==> config.mk <==
export PLATFORM = ihp-sg13g2
export DESIGN_NAME = onehot_grant_decoder
export DESIGN_NICKNAME = d
export VERILOG_FILES = /design/src/rtl/grant_pkg.sv /design/src/rtl/grant_timer.sv /design/src/rtl/onehot_grant_decoder.sv
export SDC_FILE = /design/constraint.sdc
export NUM_CORES = 1
export LEC_CHECK = 0
export BUFFER_PORTS_ARGS = -buffer_cell sg13g2_buf_2
export CAP_MARGIN = 10
export CELL_PAD_IN_SITES_DETAIL_PLACEMENT = 1
export CELL_PAD_IN_SITES_GLOBAL_PLACEMENT = 2
export CORE_AREA = 20 20 83 86
export DETAILED_ROUTE_END_ITERATION = 10
export DIE_AREA = 0 0 103 106
export PLACE_DENSITY_LB_ADDON = 0.05
export SLEW_MARGIN = 20
export SYNTH_ARGS = -nofsm -noshare
export SYNTH_HDL_FRONTEND = slang
export SYNTH_SLANG_ARGS = --single-unit
==> constraint.sdc <==
create_clock -name clk -period 0.8 [get_ports clk]
set_input_delay 0.04 -clock clk [delete_from_list [all_inputs] [get_ports clk]]
set_output_delay 0.04 -clock clk [all_outputs]
set_load 0.01 [all_outputs]
==> src/rtl/grant_pkg.sv <==
// Shared types, default parameters and the index-to-one-hot helper
// for the grant decoder and its timer.
package grant_pkg;

  typedef enum logic {
    IDLE  = 1'b0,
    GRANT = 1'b1
  } state_t;

  localparam int DEF_IDX_W    = 2;
  localparam int DEF_MIN_HOLD = 2;
  localparam int DEF_TIMEOUT  = 8;

  // Widest index the helper supports; callers truncate the result to N bits.
  localparam int MAX_IDX_W = 6;
  localparam int MAX_N     = 1 << MAX_IDX_W;

  function automatic logic [MAX_N-1:0] onehot(input logic [MAX_IDX_W-1:0] idx);
    logic [MAX_N-1:0] v;
    v      = '0;
    v[idx] = 1'b1;
    return v;
  endfunction

endpackage

==> src/rtl/grant_timer.sv <==
// Grant-cycle counter: cleared while idle, counts grant cycles and
// saturates at TIMEOUT-1, flagging minimum-hold and timeout points.
module grant_timer #(
  parameter int MIN_HOLD = 2,
  parameter int TIMEOUT  = 8,
  parameter int CNT_W    = $clog2(TIMEOUT + 1)
) (
  input  logic clk,
  input  logic rst,
  input  logic clear_i,
  output logic hold_met_o,
  output logic timed_out_o
);

  localparam logic [CNT_W-1:0] HOLD_LAST = CNT_W'(MIN_HOLD - 1);
  localparam logic [CNT_W-1:0] CNT_LAST  = CNT_W'(TIMEOUT - 1);

  logic [CNT_W-1:0] cnt_q, cnt_d;

  always_comb begin
    // NOTE: default assignment first so every path drives cnt_d and no latch is inferred.
    cnt_d = cnt_q;
    if (clear_i) begin
      cnt_d = '0;
    end else if (cnt_q != CNT_LAST) begin
      cnt_d = cnt_q + CNT_W'(1);
    end
  end

  always_ff @(posedge clk) begin
    // NOTE: non-blocking assignments for state so every flop samples pre-edge values.
    if (rst) begin
      cnt_q <= '0;
    end else begin
      cnt_q <= cnt_d;
    end
  end

  assign hold_met_o  = (cnt_q >= HOLD_LAST);
  assign timed_out_o = (cnt_q == CNT_LAST);

endmodule

==> src/rtl/onehot_grant_decoder.sv <==
// Registered index-to-one-hot grant with done-driven release, minimum
// hold time and forced release after TIMEOUT grant cycles.
module onehot_grant_decoder
  import grant_pkg::*;
#(
  parameter int IDX_W    = DEF_IDX_W,
  parameter int MIN_HOLD = DEF_MIN_HOLD,
  parameter int TIMEOUT  = DEF_TIMEOUT
) (
  input  logic                  clk,
  input  logic                  rst,
  input  logic                  in_valid,
  output logic                  in_ready,
  input  logic [IDX_W-1:0]      in_idx,
  output logic [(2**IDX_W)-1:0] y,
  input  logic [(2**IDX_W)-1:0] done,
  output logic                  busy,
  output logic                  timeout
);

  localparam int N = 2 ** IDX_W;

  state_t           state_q, state_d;
  logic [IDX_W-1:0] idx_q, idx_d;
  logic [N-1:0]     y_q, y_d;
  logic             done_seen_q, done_seen_d;
  logic             timeout_q, timeout_d;
  logic             hold_met, timed_out, done_line, rel;

  grant_timer #(
    .MIN_HOLD (MIN_HOLD),
    .TIMEOUT  (TIMEOUT)
  ) u_timer (
    .clk         (clk),
    .rst         (rst),
    .clear_i     (state_q == IDLE),
    .hold_met_o  (hold_met),
    .timed_out_o (timed_out)
  );

  // Only the granted line's done matters; a done before MIN_HOLD is remembered.
  assign done_line = done[idx_q];
  assign rel       = (done_line | done_seen_q) & hold_met;

  always_comb begin
    state_d     = state_q;
    idx_d       = idx_q;
    y_d         = y_q;
    done_seen_d = done_seen_q;
    timeout_d   = 1'b0;
    unique case (state_q)
      IDLE: begin
        done_seen_d = 1'b0;
        if (in_valid) begin
          idx_d   = in_idx;
          y_d     = N'(onehot(MAX_IDX_W'(in_idx)));
          state_d = GRANT;
        end
      end
      GRANT: begin
        if (done_line) begin
          done_seen_d = 1'b1;
        end
        if (rel) begin
          y_d     = '0;
          state_d = IDLE;
        end else if (timed_out) begin
          y_d       = '0;
          timeout_d = 1'b1;
          state_d   = IDLE;
        end
      end
      default: state_d = IDLE;
    endcase
  end

  always_ff @(posedge clk) begin
    if (rst) begin
      state_q     <= IDLE;
      idx_q       <= '0;
      y_q         <= '0;
      done_seen_q <= 1'b0;
      timeout_q   <= 1'b0;
    end else begin
      state_q     <= state_d;
      idx_q       <= idx_d;
      y_q         <= y_d;
      done_seen_q <= done_seen_d;
      timeout_q   <= timeout_d;
    end
  end

  assign y        = y_q;
  assign busy     = (state_q == GRANT);
  assign in_ready = (state_q == IDLE);
  assign timeout  = timeout_q;

endmodule
* Word level (Yosys, flattened, before mapping) *
Index checks and enable logic that the tools add are counted.

operators by class
  reduce and logical (&&, ||, !) cells = 5
  $add $sub $neg = 1
  equality and inequality tests = 5
  mux-type cells = 15
  bitwise logic cells = 3
  magnitude comparators = 4

operators by type and width
  kind                 number
  $mux 4               3
  $pmux 4 s2           1
  $lt 2x7->1 const B   1
  $mux 1               7
  $add 4x1->4 const B  1
  $eq 4x3->1 const B   1
  $ge 4x1->1 const B   1
  $ne 4x3->1 const B   1
  $pmux 1 s2           2
  $reduce_and 2->1     2
  $lt 2x3->1 const B   1
  $ne 3x1->1 const B   1
  $reduce_or 3->1      1
  $bmux 1 s2           1
  $demux 1 s2          1
  $ge 2x1->1 const B   1
  $ne 2x1->1 const B   1
  $ne 2x2->1 const B   1
  $reduce_or 2->1      1
  $and 1x1->1          1
  $logic_and 1x1->1    1
  $not 1->1            1
  $or 1x1->1           1

word-level totals
  bits of input ports = 9
  word-level logic and storage cells = 39
  output and inout port bits = 7
  register bits = 13

* Longest topological paths before layout *
Gate-level depths: netlist (run 1).

  depth in word-level cells = 6
  gate-level depth with buffers = 4
  mapped depth without buffers = 4

* Hierarchy *
From an unflattened synthesis (run 1), not the netlist that was laid out.

second synthesis, totals
  cell total of the unflattened synthesis = 70
  area total of the unflattened synthesis = 1,242.8 um^2

by module, submodules not included
  module                area an instance (um^2)  instances  cells each
  onehot_grant_decoder  861.8                    1          48
  grant_timer           381.0                    1          22

* Worst setup path before layout (run 1) *
Ideal clock, no wire load.

  path type = flip-flop to flip-flop
  from = register state_q, in the netlist busy
  to = register y_q[0], in the netlist y[0]
  arrival time = 0.689 ns
  clock period less this slack = 0.817 ns
  path buffers = 0
  cell stages (with the launch flop) = 5
  library setup time = 0.128 ns
  setup slack = -0.017 ns
  cell sequence = dfrbpq_1 inv_1 a221oi_1 nand2_1 o21ai_1

between the ends
  cells in the longest elaborated chain, start to end = 3
  elaborated cells between the ends (all ways) = 5
  those cells by class = 2 x eq/ne; 1 x mux; 1 x bitwise; 1 x reduce/logical

RTL lines
  what                               line                        source
  start: declaration                 onehot_grant_decoder.sv:23  state_t state_q, state_d;
  start signal: assignment           onehot_grant_decoder.sv:85  state_q <= state_d;
  $not 1->1 (no source line) (*)     --
  named net in_ready                 onehot_grant_decoder.sv:13  output logic in_ready,
  $ne 2x2->1 (no source line)        --
  $reduce_and 2->1 (no source line)  --
  end signal: assignment             onehot_grant_decoder.sv:87  y_q <= y_d;
  end: declaration                   onehot_grant_decoder.sv:25  logic [N-1:0] y_q, y_d;

The timed path passes the listed nets; every way through them passes the cells marked *.
A chain may end at the register's enable or synchronous reset.

* Final worst setup path (run 1) *
  from = register idx_q[1]
  to = register y_q[3], in the netlist y[3]

between the ends
  cells in the longest elaborated chain, start to end = 6
  elaborated cells between the ends (all ways) = 8
  those cells by class = 1 x eq/ne; 4 x mux; 2 x bitwise; 1 x reduce/logical

RTL lines
  what                                            line                        source
  start: declaration                              onehot_grant_decoder.sv:24  logic [IDX_W-1:0] idx_q, idx_d;
  start signal: assignment                        onehot_grant_decoder.sv:86  idx_q <= idx_d;
  $bmux 1 s2 (*)                                  onehot_grant_decoder.sv:42  assign done_line = done[idx_q];
  $mux 1 (not written as such) (*)                onehot_grant_decoder.sv:42
  $or 1x1->1 (*)                                  onehot_grant_decoder.sv:43  assign rel = (done_line | done_seen_q) & hold_met;
  $and 1x1->1 (*)                                 onehot_grant_decoder.sv:43
  $mux 4 or $ne 3x1->1 (tied branches)            --
  $pmux 4 s2 or $reduce_and 2->1 (tied branches)  --

Mark *: on every way between the ends. The rest lies on a longest branch, timed or not. The select of a mux whose other input is x is not followed.

==> run metrics, run 1 <==
outcome=finished, violations left; failing checks=negative setup slack; synthesized area per cell=between 15 and 20 µm²; Final Cycle Share=109%; Lkg Pwr=132 nW; Placer Congestion=0.455; startpoint type of the worst setup path=register; critical path type=register to register; Max FO, Critical Path=4; Placement Rows=16; Fin Hold WS=0.0224 ns; largest net degree at the start of global routing=8; Slew headroom=about nine tenths; Largest delay share family, worst path=simple AND/OR/NAND/NOR gates; Worst-path clk slew=0.08 ns; wl on Metal2=around 1400 µm; number of port buffers=15; CTS sink count=13; mux share of post-synthesis cell area=around 6.5%; Worst Skew=0.00136 ns; pre-CTS setup slack=-0.0761 ns; number of max-cap violations=0; crit path cell chain=mux2_1 > nor3_2 > nor4_2 > o21ai_1; CORE AREA=3770 µm²; Worst-Skew Late Latency=0.17 ns; vias=between 500 and 600; max incr delay on CP=0.23 ns; synth warn=1; Hold WC Path Type=input port to register; worst slew pin tran=roughly 0.22 ns; #FFs+latches synth=13; DRT antenna net count=0; IO Pins=16; min cycle time layout=0.870 ns; CTS H-tree lvls=1; overall routed net length=about 2400 µm; CTS Buf Count=3; CP endpoint kind=register; GRT Overall Usage=under 10%; via/cell ratio=4.91; CP required=0.86 ns; area delta synth->final=39.8%; ratio of cells with drive above 1 in the final layout=36.4%; final worst slack=-0.0700 ns; vias in the first global route=between 600 and 700; RSZ-0062 raised after global routing=yes; Max clock buf depth=2; DRC=0; max-fanout violation count=0; # Taps=0; Peak VDD IR=4.01 mV; largest family of logic cells by synthesized area=simple AND/OR/NAND/NOR gates; CP bufs+invs=0; post-synthesis sequential area ratio=a little under three fifths; Final setup viols=6; starting density of the core=approximately 30%; XOR/XNOR Fraction of Synth Area=1.29%; DR pass1 iterations=3; Iteration-0 DRC Markers=17; Die Wd=103 µm; global-route wire length before repair=3770 µm; CTS root buffer=buf_2; Post-Syn Area=between 1000 and 1500 µm²; Final Hold Fails=0; critical path arrival=between 0.9 and 1 ns; Detailed Place HPWL=1920 µm; max-slew violations=0; post-synth cell types=20; routed wl Metal3=960 µm; compound-cell area share of the yosys netlist=8.55%; die height=106 µm; WL/cell=21.4 µm; simple-gate share of the synthesized area=between 20 and 25%; FMAX=1150 MHz; CP max stage cell=nor4_2; # diodes=0; DR WL Metal4=0 µm; Total Die Area=10900 µm²; hold_buf cts=0; CTS tree=done; Final nets=120; PD cells=831 nW/µm²; final design utilization=41.7%; grt ovf=0; initial antenna violation count=0; Cells after Synth=61
## placed cells by master, fill, tap and decap left out
cell type and instances:
nand2b_1 3, inv_1 4, dfrbpq_1 8, inv_2 1
a221oi_1 1, buf_4 1, tiehi 13, nor4_2 1
buf_1 14, nor4_1 1, nand3_1 1, nand3b_1 1
nor2b_2 2, a21oi_1 4, nor2_1 2, xnor2_1 1
nand2b_2 1, buf_2 21, and3_2 1, nor3_2 4
dfrbpq_2 5, mux2_1 4, nor2b_1 1, or2_1 1
nand2_2 3, nor3_1 3, o21ai_1 5, nand2_1 3
## worst register-to-register path, stage delays in order, from the launching register on
cell and delay, ns:
dfrbpq_2 0.21, mux2_1 0.15, nor3_2 0.06, nor4_2 0.23, o21ai_1 0.11
## where the power goes
group	internal, mW	switching, mW
sequential	0.911	0.0153
combinational	0.0873	0.0787
clock	0.0793	0.136
total	1.08	0.230
## layer usage
metal	global-route usage (%)	vias to the layer above	part of all wire, %
Metal1	-	307	-
Metal2	9.10	233	59
Metal3	4.77	0	41
Metal4	0	0	0
Metal5	0	-	0
## logic make-up after synthesis
| family | count (synthesis) |
|---|---|
| flip-flops | 13 |
| other | 1 |
| AO/OA/AOI/OAI | 10 |
| XOR/XNOR | 1 |
| multiplexers | 4 |
| AND/OR/NAND/NOR | 28 |
| buffers and inverters | 4 |
## final timing paths
kind / startpoint / slack (ns) / endpoint / depth (start not counted)
worst max-delay path: idx_q[1] / -0.07 / y[3] / 4
worst min-delay path: rst / 0.02 / idx_q[1] / 2
worst max register to register: idx_q[1] / -0.07 / y[3] / 4
worst min register to register: y[3] / 0.31 / y[3] / 2
## flip-flops by register name, summed over array words and instances, names as in the netlist
signal and flops:
timeout 1, y 4, done_seen_q 1, busy 1, idx_q 2, u_timer.cnt_q 4
## cell usage after synthesis
library cell  number  share of area (%)
a21oi_1            4                3.2
a221oi_1           1                1.3
and3_2             1                1.1
dfrbpq_1          13                 57
inv_1              4                1.9
mux2_1             4                6.5
nand2_1            6                3.9
nand2b_1           4                3.2
nand3_1            1               0.81
nand3b_1           1                1.1
nor2_1             2                1.3
nor2b_1            3                2.4
nor3_1             5                4.0
nor3_2             2                2.9
nor4_1             1               0.97
nor4_2             1                1.9
o21ai_1            5                4.0
or2_1              1               0.81
tiehi              1               0.65
xnor2_1            1                1.3
## final cells by class
class                           count  area (µm²)
Fill cell                         281        2200
Sequential cell                    13         646
Multi-Input combinational cell     43         497
Timing Repair Buffer               33         279
Tie cell                           13        94.3
Clock buffer                        3        27.2
Inverter                            4        23.6
Clock inverter                      1        5.44
## through the flow
step                      cells  instance area (µm²)  TNS [ns]  power (mW)
after floorplan              73                 1220         0        1.02
after global placement      102                 1460    -0.170        1.09
after detailed placement    102                 1460    -0.306        1.10
after CTS                   107                 1520    -0.300        1.31
after global routing        110                 1570    -0.729        1.36
final                       110                 1570    -0.290        1.31
## what timing repair did
item	4_1_cts	5_1_grt
setup buffers	2	4
gates resized for setup	5	8
pin swaps	9	7
cloned	0	0
endpoints found under the setup margin	7	12
Power figures use the tool's default switching activity.
==> inputs of run 2 (changes only) <==
--- a/config.mk
+++ b/config.mk
@@ -5,13 +5,14 @@
 export SDC_FILE = /design/constraint.sdc
 export NUM_CORES = 1
 export LEC_CHECK = 0
+export ABC_AREA = 1
 export BUFFER_PORTS_ARGS = -buffer_cell sg13g2_buf_2
 export CAP_MARGIN = 10
 export CELL_PAD_IN_SITES_DETAIL_PLACEMENT = 1
 export CELL_PAD_IN_SITES_GLOBAL_PLACEMENT = 2
-export CORE_AREA = 20 20 83 86
+export CORE_MARGIN = 20
+export CORE_UTILIZATION = 30
 export DETAILED_ROUTE_END_ITERATION = 10
-export DIE_AREA = 0 0 103 106
 export PLACE_DENSITY_LB_ADDON = 0.05
 export SLEW_MARGIN = 20
 export SYNTH_ARGS = -nofsm -noshare
==> run metrics, run 2 <==
CTS Buf Count=3 (unchanged); CP endpoint kind=register; Synth area leader=dfrbpq_1; ratio of cells with drive above 1 in the final layout=30.0% (-6.4 points); grt ovf=0 (unchanged); final design utilization=42.8% (+1.1 points); Placer Congestion=0.480 (+5.4%); Final nets=140 (+17%); Total Die Area=10700 µm² (-1.7%); overall routed net length=2350 µm (-0.25%); synth cell count leaders=dfrbpq_1, nand3_1, inv_1, nand2_1; FMAX=1060 MHz (-7.4%); Logic pwr share=14.4% (+1.7 points); DRC=0 (unchanged); Die Wd=104 µm (+0.59%); GRT Overall Usage=3.28% (-0.023 points); Post-Syn Area=1210 µm² (+7.9%); DRT antenna net count=0 (unchanged); worst slew pin tran=0.142 ns (-0.0756 ns); DR pass1 iterations=4 (+1); CP required=0.87 ns (about the same); synthesized area per cell=15.0 µm² (-19%); area delta synth->final=35.0%; max-slew violations=0 (unchanged); largest net degree at the start of global routing=8 (unchanged); CP max stage cell=dfrbpq_2; Net Sw Frac=18.6% (+1.0 points); most frequent cells in the layout=buf_2, buf_1, tiehi, dfrbpq_1, nand3_1; failing checks=negative setup slack; RSZ-0062 raised after global routing=yes; count leader, synth=dfrbpq_1; Int Pwr=1.09 mW (+1.4%); startpoint type of the worst setup path=register; global-route wire length before repair=3920 µm (+3.8%); Reg power frac=69.5% (-1.3 points); most frequent CP cell=nand2_2; Final setup viols=6 (unchanged); WL/cell=18.1 µm (-16%); placement-stage cell area=1560 µm² (+6.7%); synth warn=1 (unchanged); IO Pins=16 (unchanged); min cycle time layout=0.939 ns (+0.0692 ns); CTS root buffer=buf_2; via/cell ratio=4.56 (-7.1%); commonest non-fill, non-tap cell in the layout=buf_2; CTS tree=done; post-synth cell types=17 (-15%); Final Hold Fails=0 (unchanged); crit path cell chain=inv_2 > nand2_2 > nand2_2 > nand2_2 > nand3_1 > nand2_2 > nand2_2 > nand2_2 > nand2b_1 > nor2b_2; area share of the leading cell type in the synthesized netlist=52.5% (-4.1 points); fin area=1640 µm² (+4.2%); CTS sink count=13 (unchanged); CTS H-tree lvls=1 (unchanged); PD cells=820 nW/µm² (-1.4%); critical path arrival=1.01 ns (+0.08 ns); Iteration-0 DRC Markers=17 (unchanged); max-fanout violation count=0 (unchanged); # Taps=0 (unchanged); Worst Skew=0.00207 ns (+0.000710 ns); CORE AREA=3830 µm² (+1.5%); Worst-Skew Late Latency=0.17 ns (about the same); ranking of synthesized cells by area=dfrbpq_1, nand3_1, nand2_1; Detailed Place HPWL=1930 µm (+0.33%); die height=104 µm (-2.3%); vias=593 (+9.8%); Slew headroom=94.3% (+3.0 points); Post-synth top flop=dfrbpq_1; clock network power share=16.0% (-0.5 points); Placement Rows=16 (unchanged); #FFs+latches synth=13 (unchanged); starting density of the core=31.7% (+1.9 points); vias in the first global route=688 (+11%); number of port buffers=15 (unchanged); Final Cycle Share=117% (+8.6 points); number of max-cap violations=0 (unchanged); final worst slack=-0.139 ns (-0.0692 ns); Max FO, Critical Path=6 (+2); Hold WC Path Type=input port to register; post-synthesis sequential area ratio=52.5% (-4.1 points); Peak VDD IR=3.65 mV (-8.9%); Cells after Synth=81 (+33%); Lkg Pwr=128 nW (-3.7%); initial antenna violation count=0 (unchanged); NetSw=0.250 mW (+8.7%); max incr delay on CP=0.23 ns (about the same); # diodes=0 (unchanged); Max clock buf depth=2 (unchanged); Worst-path clk slew=0.08 ns (about the same); critical path type=register to register; outcome=finished, violations left
run 2: worst max-delay path: cells and delay by family, from the launching register on:
family,cells,cell delay (ns)
buffers and inverters,1,0.04
flip-flops,1,0.23
AND/OR/NAND/NOR,9,0.56
run 2: path summary, 6_finish.rpt:
| path | from | end | slack (ns) | depth (start not counted) |
|---|---|---|---|---|
| worst min-delay path | in_idx[0] | idx_q[0] | 0.09 | 3 |
| worst max register to register | idx_q[0] | y[0] | -0.14 | 10 |
| worst min register to register | u_timer.cnt_q[3] | u_timer.cnt_q[2] | 0.34 | 2 |
| worst max-delay path | idx_q[0] | y[0] | -0.14 | 10 |
run 2: logic make-up after synthesis:
group                  after synthesis  share of synthesized area, %
other                                1                         0.598
flip-flops                          13                          52.5
buffers and inverters               13                          6.43
AND/OR/NAND/NOR                     45                          33.5
AO/OA/AOI/OAI                        9                          7.03
run 2: cell type report:
cell class              count  area (µm²)
multi-input cells          54         515
clock buffers               3        27.2
tie cells                  13        94.3
clock inverters             1        5.44
inverters                  13        79.8
flip-flops and latches     13         640
fillers                   305        2190
repair buffers             33         276
run 2: power groups by stage:
stage	sequential (mW)	clock (mW)	combinational [mW]
detailed placement	0.952	0	0.185
CTS	0.930	0.233	0.197
finish	0.934	0.216	0.194
floorplan	0.954	0	0.104
global route	0.933	0.252	0.220
global placement	0.950	0	0.184
run 2: metal layers:
layer	wire (µm)	vias up	track usage, %	part of all wire (%)
Metal5	0	-	0	0
Metal4	0	0	0	0
Metal3	915	0	4.56	39
Metal2	1430	245	9.21	61
Metal1	-	348	-	-
run 2: repair_timing:
item	4_1_cts	5_1_grt
hold buffers	1	0
endpoints found under the setup margin	6	11
pin swaps	1	0
setup buffers	2	1
endpoints found under the hold margin	1	0
resized for setup	4	3
run 2: per-stage QoR:
| step | power [mW] | cells | setup TNS [ns] | setup WS, ns | hold slack (ns) |
|---|---|---|---|---|---|
| 2_1_floorplan | 1.06 | 93 | -0.107 | -0.0268 | 0.0927 |
| 3_3_place_gp | 1.13 | 125 | -0.466 | -0.104 | 0.188 |
| 3_5_place_dp | 1.14 | 125 | -0.555 | -0.126 | 0.184 |
| 4_1_cts | 1.36 | 131 | -0.725 | -0.150 | 0.0793 |
| 5_1_grt | 1.41 | 130 | -1.33 | -0.258 | 0.0721 |
| 6_report | 1.34 | 130 | -0.627 | -0.139 | 0.0904 |
==> inputs of run 3 (changes only) <==
--- a/config.mk
+++ b/config.mk
@@ -14,6 +14,7 @@
 export CORE_UTILIZATION = 30
 export DETAILED_ROUTE_END_ITERATION = 10
 export PLACE_DENSITY_LB_ADDON = 0.05
+export SETUP_SLACK_MARGIN = 0.15
 export SLEW_MARGIN = 20
 export SYNTH_ARGS = -nofsm -noshare
 export SYNTH_HDL_FRONTEND = slang
==> run metrics, run 3 (synthesized netlist as in run 2, its figures left out) <==
Final setup viols=6 (unchanged); grt ovf=0 (unchanged); pre-CTS setup slack=-0.129 ns (-0.00261 ns); CTS Buf Count=3 (unchanged); FMAX=1060 MHz (-0.14%); final worst slack=-0.140 ns (-0.00127 ns); # diodes=0 (unchanged); initial antenna violation count=0 (unchanged); critical path arrival=1.00 ns (about the same); area delta synth->final=45.4%; CORE AREA=3830 µm² (unchanged); critical path type=register to register; Max Used Layer=Metal4; Peak VDD IR=4.84 mV (+33%); IO Pins=16 (unchanged); Placer Congestion=0.489 (+1.9%); number of max-cap violations=0 (unchanged); PD cells=781 nW/µm² (-4.7%); Final nets=149 (+6.4%); Final Hold Fails=0 (unchanged); Worst-path clk slew=0.08 ns (about the same); Die Wd=104 µm (unchanged); DRT antenna net count=0 (unchanged); starting density of the core=31.7% (unchanged); CTS root buffer=buf_2; CP required=0.86 ns (about the same); max-fanout violation count=0 (unchanged); wl on Metal2=1610 µm (+12%); outcome=finished, violations left; DR pass1 iterations=4 (unchanged); Iteration-0 DRC Markers=28 (+11); Setup TNS Final=-0.754 ns (-0.127 ns); startpoint type of the worst setup path=register; Total Die Area=10700 µm² (unchanged); Worst Hold Depth=3 (unchanged); min cycle time layout=0.940 ns (+0.00127 ns); ratio of cells with drive above 1 in the final layout=39.6% (+9.6 points); global-route wire length before repair=3930 µm (+0.38%); worst slew pin tran=0.143 ns (+0.00123 ns); largest net degree at the start of global routing=9 (+1); Lkg Pwr=122 nW (-4.2%); die height=104 µm (unchanged); RSZ-0062 raised after global routing=yes; DR WL Metal4=6 µm (+6 µm); Detailed Place HPWL=1960 µm (+1.4%); routed wl Metal3=884 µm (-3.4%); max-slew violations=0 (unchanged); commonest non-fill, non-tap cell in the layout=buf_2; number of fill cells in the layout=292 (-4.3%); vias=626 (+5.6%); CP endpoint kind=register; Hold WC Path Type=input port to register; via/cell ratio=4.50 (-1.3%); WL/cell=18.0 µm (-0.50%); Max clock buf depth=2 (unchanged); CTS sink count=13 (unchanged); Placement Rows=16 (unchanged); Worst-Skew Late Latency=0.17 ns (about the same); worst r2r path cells=10 (unchanged); number of port buffers=15 (unchanged); Final Cycle Share=118% (+0.16 points); failing checks=negative setup slack; Max FO, Critical Path=6 (unchanged); GRT Overall Usage=3.35% (+0.068 points); CTS tree=done; CTS H-tree lvls=1 (unchanged); Slew headroom=94.3% (about the same); most frequent cells in the layout=buf_2, buf_1, tiehi, nand3_1, dfrbpq_1; vias in the first global route=645 (-6.3%); overall routed net length=2500 µm (+6.4%); # Taps=0 (unchanged); Worst Skew=0.00540 ns (+0.00333 ns); DRC=0 (unchanged)
[run 3: changes by cell type in the layout (fill, tap and decap cells not counted), moves of 2 or more]
cell	before	now
dfrbpq_2	2	4
inv_1	9	7
nor2_2	3	6
a21oi_1	5	2
nor2_1	3	0
buf_1	17	19
buf_2	18	24
dfrbpq_1	11	9
a21oi_2	1	4
[run 3: what timing repair did]
item | in CTS | in global routing
hold endpoints to repair | 1 | 0
resized for setup | 8 | 14
setup buffers | 5 | 4
endpoints found under the setup margin | 12 | 14
pin swaps | 3 | 3
gates cloned | 0 | 0
hold buffers | 1 | 0
[run 3: routing by layer]
metal	global-route usage, %	up-vias
Metal5	0	-
Metal4	0	0
Metal3	4.29	2
Metal2	9.89	257
Metal1	-	367
[run 3: report_power, final]
group	internal (mW)	switching [mW]
Sequential	0.920	0.0160
Combinational	0.116	0.109
Clock	0.0795	0.138
Total	1.12	0.263
[run 3: worst max-delay path: stages, from the launching register on]
cell and delay, ns:
dfrbpq_2 0.23, inv_2 0.03, nand2_2 0.03, nand2_2 0.04, nand2_1 0.03, nand3_1 0.10
nand2_2 0.06, nand2_2 0.09, buf_1 0.09, buf_2 0.07, a21oi_2 0.05
[run 3: cell type report]
cell class	count	area, µm²	share of cell area (%)
Sequential cell	13	644	36.5
Multi-Input combinational cell	54	539	30.5
Timing Repair Buffer	42	368	20.9
Tie cell	13	94.3	5.34
Inverter	13	87.1	4.93
Clock buffer	3	27.2	1.54
Clock inverter	1	5.44	0.308
[run 3: stage by stage]
step | power [mW] | instances | hold slack [ns] | area, µm² | utilization, %
4_1_cts | 1.38 | 135 | 0.0625 | 1690 | 44.2
3_3_place_gp | 1.14 | 125 | 0.188 | 1570 | 40.9
2_1_floorplan | 1.06 | 93 | 0.0927 | 1310 | -
6_report | 1.38 | 139 | 0.0766 | 1770 | 46.1
3_5_place_dp | 1.14 | 125 | 0.190 | 1570 | 40.9
5_1_grt | 1.44 | 139 | 0.0710 | 1770 | 46.1
[run 3: final timing paths]
kind | from | endpoint | slack (ns)
max | idx_q[0] | busy | -0.14
min reg2reg | u_timer.cnt_q[3] | u_timer.cnt_q[2] | 0.35
max reg2reg | idx_q[0] | busy | -0.14
min | in_idx[1] | idx_q[1] | 0.08
